[src/rtl/fifo_pkg.sv]
// ---------------------------------------------------------------------------
// fifo_pkg
// Shared definitions for the sync_fifo_v2 FIFO and its testbench:
//   fifo_mode_e   read-mode selector (standard registered / first-word-fall-through)
//   DEF_*         default parameter values
//   ptr_width()   width of a read/write pointer for a given depth
//   cnt_width()   width of the fill-level counter for a given depth
// ---------------------------------------------------------------------------
package fifo_pkg;

    typedef enum logic {
        FIFO_STD  = 1'b0,
        FIFO_FWFT = 1'b1
    } fifo_mode_e;

    localparam int DEF_DWIDTH    = 8;
    localparam int DEF_DEPTH     = 16;
    localparam int DEF_AF_MARGIN = 2;
    localparam int DEF_AE_MARGIN = 2;

    // A pointer addresses 0..depth-1; never narrower than one bit.
    function automatic int ptr_width(input int depth);
        return (depth < 2) ? 1 : $clog2(depth);
    endfunction

    // The counter must hold 0..depth inclusive.
    function automatic int cnt_width(input int depth);
        return $clog2(depth + 1);
    endfunction

endpackage

[src/rtl/fifo_ram.sv]
// ---------------------------------------------------------------------------
// fifo_ram
// FIFO_DEPTH x DWIDTH storage array with one synchronous write port and one
// asynchronous (combinational) read port. Contents are never reset.
// Ports:
//   clk     in   write clock (rising edge)
//   we      in   write enable
//   waddr   in   write address (0..FIFO_DEPTH-1)
//   wdata   in   write data
//   raddr   in   read address (0..FIFO_DEPTH-1)
//   rdata   out  read data, follows raddr combinationally
// ---------------------------------------------------------------------------
module fifo_ram #(
    parameter int DWIDTH     = 8,
    parameter int FIFO_DEPTH = 16,
    parameter int PTR_WIDTH  = 4
) (
    input  logic                 clk,
    input  logic                 we,
    input  logic [PTR_WIDTH-1:0] waddr,
    input  logic [DWIDTH-1:0]    wdata,
    input  logic [PTR_WIDTH-1:0] raddr,
    output logic [DWIDTH-1:0]    rdata
);

    logic [DWIDTH-1:0] mem [FIFO_DEPTH];

    always_ff @(posedge clk) begin
        if (we) begin
            mem[waddr] <= wdata;
        end
    end

    assign rdata = mem[raddr];

endmodule

[src/rtl/sync_fifo_v2.sv]
// ---------------------------------------------------------------------------
// sync_fifo_v2
// Single-clock FIFO with arbitrary depth, almost-full/almost-empty margins,
// standard or first-word-fall-through read mode, fill level and sticky
// overflow/underflow flags, plus a synchronous flush.
// Ports:
//   clk          in   rising-edge clock
//   rst          in   asynchronous reset, active-high
//   flush        in   synchronous clear (pointers, count, error flags)
//   wr_en        in   write request
//   in_data      in   write data
//   rd_en        in   read request (FWFT: pop head)
//   out_data     out  read data
//   full         out  count == FIFO_DEPTH
//   empty        out  count == 0
//   almostfull   out  count >= FIFO_DEPTH-AF_MARGIN
//   almostempty  out  count <= AE_MARGIN
//   count        out  current fill level
//   overflow     out  sticky: write dropped because FIFO was full
//   underflow    out  sticky: read attempted while empty
// ---------------------------------------------------------------------------
module sync_fifo_v2
    import fifo_pkg::*;
#(
    parameter int DWIDTH     = DEF_DWIDTH,
    parameter int FIFO_DEPTH = DEF_DEPTH,
    parameter int AF_MARGIN  = DEF_AF_MARGIN,
    parameter int AE_MARGIN  = DEF_AE_MARGIN,
    parameter int FWFT       = 0,
    localparam int PTR_WIDTH = ptr_width(FIFO_DEPTH),
    localparam int CNT_WIDTH = cnt_width(FIFO_DEPTH)
) (
    input  logic                 clk,
    input  logic                 rst,
    input  logic                 flush,
    input  logic                 wr_en,
    input  logic [DWIDTH-1:0]    in_data,
    input  logic                 rd_en,
    output logic [DWIDTH-1:0]    out_data,
    output logic                 full,
    output logic                 empty,
    output logic                 almostfull,
    output logic                 almostempty,
    output logic [CNT_WIDTH-1:0] count,
    output logic                 overflow,
    output logic                 underflow
);

    localparam fifo_mode_e MODE = (FWFT != 0) ? FIFO_FWFT : FIFO_STD;

    localparam logic [PTR_WIDTH-1:0] PTR_LAST  = PTR_WIDTH'(FIFO_DEPTH - 1);
    localparam logic [PTR_WIDTH-1:0] PTR_ONE   = PTR_WIDTH'(1);
    localparam logic [CNT_WIDTH-1:0] CNT_ONE   = CNT_WIDTH'(1);
    localparam logic [CNT_WIDTH-1:0] DEPTH_LVL = CNT_WIDTH'(FIFO_DEPTH);
    localparam logic [CNT_WIDTH-1:0] AF_LVL    = CNT_WIDTH'(FIFO_DEPTH - AF_MARGIN);
    localparam logic [CNT_WIDTH-1:0] AE_LVL    = CNT_WIDTH'(AE_MARGIN);

    logic [PTR_WIDTH-1:0] wptr;
    logic [PTR_WIDTH-1:0] rptr;
    logic [PTR_WIDTH-1:0] wptr_next;
    logic [PTR_WIDTH-1:0] rptr_next;
    logic [CNT_WIDTH-1:0] count_next;
    logic                 do_rd;
    logic                 do_wr;
    logic [DWIDTH-1:0]    rd_data;

    // Depth need not be a power of two, so wrap by explicit compare.
    function automatic logic [PTR_WIDTH-1:0] ptr_inc(input logic [PTR_WIDTH-1:0] p);
        return (p == PTR_LAST) ? '0 : p + PTR_ONE;
    endfunction

    // A read frees a slot in the same edge, so a full FIFO can still accept
    // a write when it is read simultaneously.
    always_comb begin
        do_rd      = rd_en & ~empty;
        do_wr      = wr_en & (~full | do_rd);
        wptr_next  = do_wr ? ptr_inc(wptr) : wptr;
        rptr_next  = do_rd ? ptr_inc(rptr) : rptr;
        count_next = count;
        if (do_wr && !do_rd) begin
            count_next = count + CNT_ONE;
        end else if (do_rd && !do_wr) begin
            count_next = count - CNT_ONE;
        end
    end

    fifo_ram #(
        .DWIDTH     (DWIDTH),
        .FIFO_DEPTH (FIFO_DEPTH),
        .PTR_WIDTH  (PTR_WIDTH)
    ) u_ram (
        .clk   (clk),
        .we    (do_wr & ~flush),
        .waddr (wptr),
        .wdata (in_data),
        .raddr (rptr),
        .rdata (rd_data)
    );

    // Pointers, count and all status flags; flags are registered from
    // count_next so they always agree with count.
    always_ff @(posedge clk or posedge rst) begin
        if (rst) begin
            wptr        <= '0;
            rptr        <= '0;
            count       <= '0;
            empty       <= 1'b1;
            almostempty <= 1'b1;
            full        <= 1'b0;
            almostfull  <= 1'b0;
            overflow    <= 1'b0;
            underflow   <= 1'b0;
        end else if (flush) begin
            wptr        <= '0;
            rptr        <= '0;
            count       <= '0;
            empty       <= 1'b1;
            almostempty <= 1'b1;
            full        <= 1'b0;
            almostfull  <= 1'b0;
            overflow    <= 1'b0;
            underflow   <= 1'b0;
        end else begin
            wptr        <= wptr_next;
            rptr        <= rptr_next;
            count       <= count_next;
            empty       <= (count_next == '0);
            almostempty <= (count_next <= AE_LVL);
            full        <= (count_next == DEPTH_LVL);
            almostfull  <= (count_next >= AF_LVL);
            if (wr_en && !do_wr) begin
                overflow <= 1'b1;
            end
            if (rd_en && empty) begin
                underflow <= 1'b1;
            end
        end
    end

    generate
        if (MODE == FIFO_FWFT) begin : g_fwft
            // Head word is presented directly; zero while empty keeps the
            // output quiet after reset/flush.
            assign out_data = empty ? '0 : rd_data;
        end else begin : g_std
            always_ff @(posedge clk or posedge rst) begin
                if (rst) begin
                    out_data <= '0;
                end else if (do_rd && !flush) begin
                    out_data <= rd_data;
                end
            end
        end
    endgenerate

endmodule

[config.mk]
export PLATFORM = asap7
export DESIGN_NAME = sync_fifo_v2
export DESIGN_NICKNAME = d
export VERILOG_FILES = /design/src/rtl/fifo_pkg.sv /design/src/rtl/fifo_ram.sv /design/src/rtl/sync_fifo_v2.sv
export SDC_FILE = /design/constraint.sdc
export NUM_CORES = 1
export LEC_CHECK = 0
export BUFFER_PORTS_ARGS = -buffer_cell BUFx2_ASAP7_75t_R
export CORE_MARGIN = 2
export CORE_UTILIZATION = 65
export CORNER = TC
export DETAILED_ROUTE_END_ITERATION = 16
export GPL_ROUTABILITY_DRIVEN = 1
export GPL_TIMING_DRIVEN = 0
export PLACE_DENSITY = 0.83
export SLEW_MARGIN = 40
export SYNTH_ARGS = -nofsm -noshare
export SYNTH_HDL_FRONTEND = slang
export SYNTH_SLANG_ARGS = --single-unit
export TNS_END_PERCENT = 30
[constraint.sdc]
# times in ps, capacitances in fF
create_clock -name clk -period 482 [get_ports clk]
set_input_delay 96.4 -clock clk [delete_from_list [all_inputs] [get_ports clk]]
set_output_delay 96.4 -clock clk [all_outputs]
set_load 2 [all_outputs]
==> results of run 1 <==
## per-stage QoR
step / setup WS (ps) / power [mW] / util (%) / area (um^2)
after global routing: 150 / 1.13 / 73.9 / 121
after floorplan: 174 / 0.707 / - / 111
after global placement: 129 / 0.749 / 70.5 / 116
after CTS: 158 / 1.11 / 73.9 / 121
final: 158 / 1.11 / 73.9 / 121
after detailed placement: 127 / 0.752 / 70.6 / 116
## report_power, final
group | switching [mW] | total, mW | internal, mW
registers | 0.0347 | 0.485 | 0.450
clock network | 0.141 | 0.366 | 0.225
logic | 0.120 | 0.258 | 0.138
total | 0.296 | 1.11 | 0.814
## worst reg2reg max path, stage by stage, from the launching register on
cell and delay, ps:
DFFASRHQNx1 84, INVx1 39, BUFx2 42, OA211x2 43
OR3x1 32, OA211x2 37, OR3x1 28
## worst paths after layout
| path | to | cells after the start |
|---|---|---|
| setup reg to reg | out_data[1]$_DFFE_PP0P_ | 6 |
| hold reg to reg | u_ram.mem[3][6]$_DFFE_PP_ | 2 |
| max in group asynchronous | almostempty$_DFF_PP1_ | 2 |
| setup / recovery | count[1] | 2 |
| min in group clk | u_ram.mem[9][1]$_DFFE_PP_ | 2 |
| hold / removal | underflow$_DFFE_PP0P_ | 2 |
## cell usage in the layout, fill, tap and decap left out, types with 2 or more instances in the layout
master       Yosys  final
OR2x2            3      3
INVx2            1      2
DFFASRHQNx1     27     27
AND2x2          24     24
BUFx24           0      2
INVx1           85     84
TIEHIx1          1     27
OR4x1            3      3
XNOR2x2          7      7
OA211x2         65     65
NAND2x1        105    105
OAI21x1         10     10
BUFx10           0     19
OR3x1           37     37
BUFx2           34     67
DFFHQNx1       128    128
BUFx4            1      2
BUFx3           25     25
AO21x2           3      3
NOR2x1          90     90
BUFx4f           3      4
AOI21x1          2      2
OR5x1            2      2
AND3x1          22     22
AND5x1           4      4
INVx3            0      4
AO21x1          96     96
OA21x2          60     60
BUFx6f           2      2
## state kept, by name, indices dropped and copies added, names as in the netlist
name / cells
underflow: 1
u_ram.mem: 128
almostfull: 1
count: 5
out_data: 8
almostempty: 1
wptr: 4
rptr: 4
full: 1
empty: 1
overflow: 1
## cell families (layout without fill, tap and decap cells)
group / count (synthesis) / count (layout) / synth area share (%)
AO/OA/AOI/OAI: 242 / 242 / 22.7
XOR/XNOR: 8 / 8 / 1.17
buffers and inverters: 152 / 212 / 8.63
flip-flops: 155 / 155 / 43.4
other: 1 / 27 / 0.0400
AND/OR/NAND/NOR: 294 / 294 / 24.0
## layer usage
metal,up-vias,global-route usage [%]
M2,4208,23.2
M5,2,1.75
M6,0,0
M7,-,0
M1,2939,-
M4,50,2.55
M3,583,19.4
## Yosys cell counts (all sizes together), types with 2 or more instances
| master | number | share of area (%) |
|---|---|---|
| XNOR2 | 7 | 1.0 |
| NOR2 | 90 | 7.2 |
| AND5 | 5 | 0.69 |
| AOI21 | 2 | 0.21 |
| INV | 86 | 3.4 |
| AND2 | 24 | 1.9 |
| OR5 | 2 | 0.21 |
| NAND2 | 106 | 8.5 |
| OR4 | 3 | 0.28 |
| OAI21 | 10 | 1.1 |
| OA211 | 65 | 6.9 |
| OR3 | 37 | 3.0 |
| DFFASRHQN | 27 | 9.4 |
| OR2 | 3 | 0.24 |
| DFFHQN | 128 | 34 |
| AO21 | 99 | 8.0 |
| AND3 | 22 | 1.8 |
| BUF | 66 | 5.2 |
| OA21 | 60 | 5.6 |
## final cells by class
type / count / area (um^2)
Buffer: 66 / 5.67
Inverter: 86 / 3.79
Sequential cell: 155 / 47.6
Timing Repair Buffer: 30 / 2.19
Tie cell: 27 / 1.18
Fill cell: 811 / 42.7
Tap cell: 94 / 2.74
Clock inverter: 4 / 0.292
Clock buffer: 26 / 5.19
Multi-Input combinational cell: 544 / 52.4
==> impl_metrics.ini, run 1 <==
[route]
drc_errors = 0
first_iter_violations = 244
viasPerCell = 7.54
route.vias.total = 7782
wl_mm = 2.29
wl_m4_um = 320
first_pass_iters = 4
route.m3.wl_mm = 1.11
final_antenna_net_count = 0
wl_per_cell_um = 2.22
m2Wirelength_um = 823

[timing]
relSlewSlack_pct = 62.9
whs_ps = 37.6
period_needed_ps = 324
clock.fmax_ghz = 3.09
worst_pin_slew_ps = 119
skew_ps = 5.01
fin_crit_sh_pct = 67.1
setup_viol = 0
fin_tns_setup_ps = 0
rsz0062_at_grt = false
drv_slew = 0
hold_viol_final = 0

[floorplan]
die_w_um = 17.0
row_count = 47
die-height_um = 17.0
initial_core_util_pct = 66.8
die_area_um2 = 288
design.core.area_um2 = 164
io_pins = 32

[clocking]
cts_sinks = 155
cts_resized = 0
clock_latency_ps = 85
max-clock-path-buffers = 2
postCtsSetupBuffers = 0
clk_pin_slew_worst_paths_ps = 16
cts_tree = built
holdBufCountCts = 0
htreeDepth = 4
root_buffer = BUFx4
cts_buffers = 17

[synthesis]
synth_cells = 852
syn_area_um2 = 109
synth-seq-cells = 155
yosysWarnings = 1
synth_flop_cell = DFFHQNx1
ys_async_sr_fraction_pct = 17.4
ys_seq_area_share_pct = 43.4
ys_types = 38
syn_avg_cell_area_um2 = 0.128

[critical_path]
crit_buf_inv = 2
crit_start = count[1]$_DFF_PP0_
worstPathCellList = INVx1 > BUFx2
r2r-start = rptr[1]$_DFFE_PP0P_
ff2ff_setup_slack_ps = 171
cp_max_fo = 7
endpoint_kind = output pin
startpoint_type = flop
crit_slowest_cell = DFFASRHQNx1
cp_data_required_time_ps = 386
crit_arrival_ps = 227
path_delay_family = flip-flops
slowest_delay_ps = 83
worstSetupPathType = flop to output pin

[flow_run]
cap_violations = 0

[placement]
placed_cells = 1002
place_hpwl_mm = 1.67
portBuffers = 30
gp_congestion = 0.610

[worst_hold_path]
hp-class = primary input to async pin

[global_route]
grt_pass1_wl_mm = 3.55
track_usage_pct = 9.68
grt_max_degree = 28
grt_pass1_vias = 7006
overflow = 0

[pwr]
p_leak_nw = 114
worst_ir_drop_vdd_mv = 2.96
power_density_nw_per_um2 = 9170

[finish]
syn_to_final_growth_pct = 10.6
antenna_cells = 0
drive_gt1_share_pct = 31.4
layout.cells.non_filler = 1032
finalNetCount = 940

[run_status]
status = complete, no violations
No activity file was read; power rests on OpenSTA's default activity.
==> inputs of run 2 (changes only) <==
--- a/config.mk
+++ b/config.mk
@@ -7,12 +7,12 @@
 export LEC_CHECK = 0
 export BUFFER_PORTS_ARGS = -buffer_cell BUFx2_ASAP7_75t_R
 export CORE_MARGIN = 2
-export CORE_UTILIZATION = 65
+export CORE_UTILIZATION = 62
 export CORNER = TC
 export DETAILED_ROUTE_END_ITERATION = 16
 export GPL_ROUTABILITY_DRIVEN = 1
 export GPL_TIMING_DRIVEN = 0
-export PLACE_DENSITY = 0.83
+export PLACE_DENSITY = 0.8
 export SLEW_MARGIN = 40
 export SYNTH_ARGS = -nofsm -noshare
 export SYNTH_HDL_FRONTEND = slang
==> constraint.sdc (replaced) <==
# times in ps, capacitances in fF
create_clock -name clk -period 330 [get_ports clk]
set_input_delay 66 -clock clk [delete_from_list [all_inputs] [get_ports clk]]
set_output_delay 66 -clock clk [all_outputs]
set_load 2 [all_outputs]
==> impl_metrics.ini, run 2 (same netlist as run 1, synthesis figures left out) <==
[critical_path]
crit_arrival_ps = 388
rr_worst_depth = 6
crit_buf_inv = 2
startpoint_type = flop
endpoint_kind = flop
cp_max_fo = 10
reg2reg_to = out_data[7]$_DFFE_PP0P_
worstSetupPathType = flop to flop
path_delay_family = flip-flops
crit_start = rptr[1]$_DFFE_PP0P_
slowest_delay_ps = 85
crit_path_end = out_data[7]$_DFFE_PP0P_
worstPathCellList = INVx1 > BUFx2 > OA211x2 > OR3x1 > OA211x2 > OR3x1
crit_slowest_cell = DFFASRHQNx1
ff2ff_setup_slack_ps = 18
cp_data_required_time_ps = 406
crit_cells = 6
r2r-start = rptr[1]$_DFFE_PP0P_

[run_status]
status = complete, no violations

[clocking]
holdBufCountCts = 0
cts_sinks = 155
clk_pin_slew_worst_paths_ps = 16
postCtsSetupBuffers = 0
cts_resized = 0
cts_buffers = 17
clock_latency_ps = 85
max-clock-path-buffers = 2
htreeDepth = 4
cts_tree = built
root_buffer = BUFx4

[route]
first_pass_iters = 4
first_iter_violations = 230
wl_mm = 2.30
viasPerCell = 7.42
final_antenna_net_count = 0
wl_per_cell_um = 2.22
route.vias.total = 7684
drc_errors = 0

[finish]
finalNetCount = 940
final_cell_mix = 128 x DFFHQNx1, 105 x NAND2x1, 96 x AO21x1
syn_to_final_growth_pct = 11.9
drive_gt1_share_pct = 31.6
regMostFlops = u_ram.mem
fillerInstances = 881
reg_top3 = u_ram.mem: 128 flops, out_data: 8 flops, count: 5 flops
layout.cells.non_filler = 1036
largest_reg_flops = 128
mostFrequentLayoutCell = DFFHQNx1
antenna_cells = 0

[pwr]
p_leak_nw = 117
worst_ir_drop_vdd_mv = 5.07
power_density_nw_per_um2 = 14100

[global_route]
overflow = 0
grt_pass1_vias = 6966
grt_max_degree = 28
track_usage_pct = 9.39
grt_pass1_wl_mm = 3.63

[floorplan]
row_count = 48
die_w_um = 17.3
io_pins = 32
initial_core_util_pct = 63.8
design.core.area_um2 = 171
die-height_um = 17.3
die_area_um2 = 299

[placement]
place_ws_ps = 6.08
gp_congestion = 0.606
place_hpwl_mm = 1.69
portBuffers = 30
placed_cells = 1004

[timing]
worst_slack_ps = 17.9
relSlewSlack_pct = 63.0
worst_pin_slew_ps = 118
setup_viol = 0
fin_tns_setup_ps = 0
drv_slew = 0
skew_ps = 6.07
period_needed_ps = 312
fin_crit_sh_pct = 94.6
hold_viol_final = 0
rsz0062_at_grt = false
clock.fmax_ghz = 3.20

[flow_run]
cap_violations = 0

[worst_hold_path]
hp-class = primary input to async pin
==> run 2: changes by cell type in the layout (fill, tap and decap cells not counted), sizes merged <==
cell,delta
BUF,+3
INV,-1
==> run 2: area by class of cell <==
cell class	instances	area (um^2)	area share [%]
Timing Repair Buffer	30	2.19	1.79
Clock buffer	29	6.59	5.38
Multi-Input combinational cell	544	52.4	42.8
Sequential cell	155	47.6	38.8
Buffer	66	5.67	4.63
Tie cell	27	1.18	0.965
Inverter	86	3.79	3.10
Tap cell	96	2.80	2.29
Clock inverter	3	0.248	0.202
==> run 2: worst min-delay path by stage <==
stage                                   start                         to  slack (ps)  cells past startpoint
finish                                    rst        wptr[2]$_DFFE_PP0P_           6                      2
global placement    u_ram.mem[7][4]$_DFFE_PP_  u_ram.mem[7][4]$_DFFE_PP_          65                      2
CTS                                       rst    out_data[5]$_DFFE_PP0P_           5                      2
global route                              rst    out_data[4]$_DFFE_PP0P_           4                      2
detailed placement  u_ram.mem[3][3]$_DFFE_PP_  u_ram.mem[3][3]$_DFFE_PP_          65                      2
floorplan           u_ram.mem[3][0]$_DFFE_PP_  u_ram.mem[3][0]$_DFFE_PP_          64                      2
==> run 2: worst reg2reg max path, stage by stage (launching register included) <==
cell	delay, ps
DFFASRHQNx1	85
INVx1	38
BUFx2	42
OA211x2	44
OR3x1	31
OA211x2	37
OR3x1	28
==> run 2: stage by stage <==
step                      util [%]  cell area (um^2)  hold WS [ps]  power (mW)
final                         71.4               122          6.06        1.73
after global routing          71.4               122          4.19        1.77
after detailed placement      67.4               116          65.2        1.10
after floorplan                  -               111          64.2        1.03
after CTS                     71.4               122          5.40        1.73
after global placement        67.4               116          65.4        1.10
==> run 2: per-layer routing <==
layer,global-route usage [%],wire length [um],share of wire (%)
M2,22.6,860,37
M3,18.8,1130,49
M4,2.42,280,12
M5,1.58,31,1.3
M6,0,0,0
M7,0,0,0
==> run 2: power by group <==
group          internal (mW)  switching [mW]
clock network          0.424           0.216
logic                  0.202           0.177
registers              0.657          0.0506
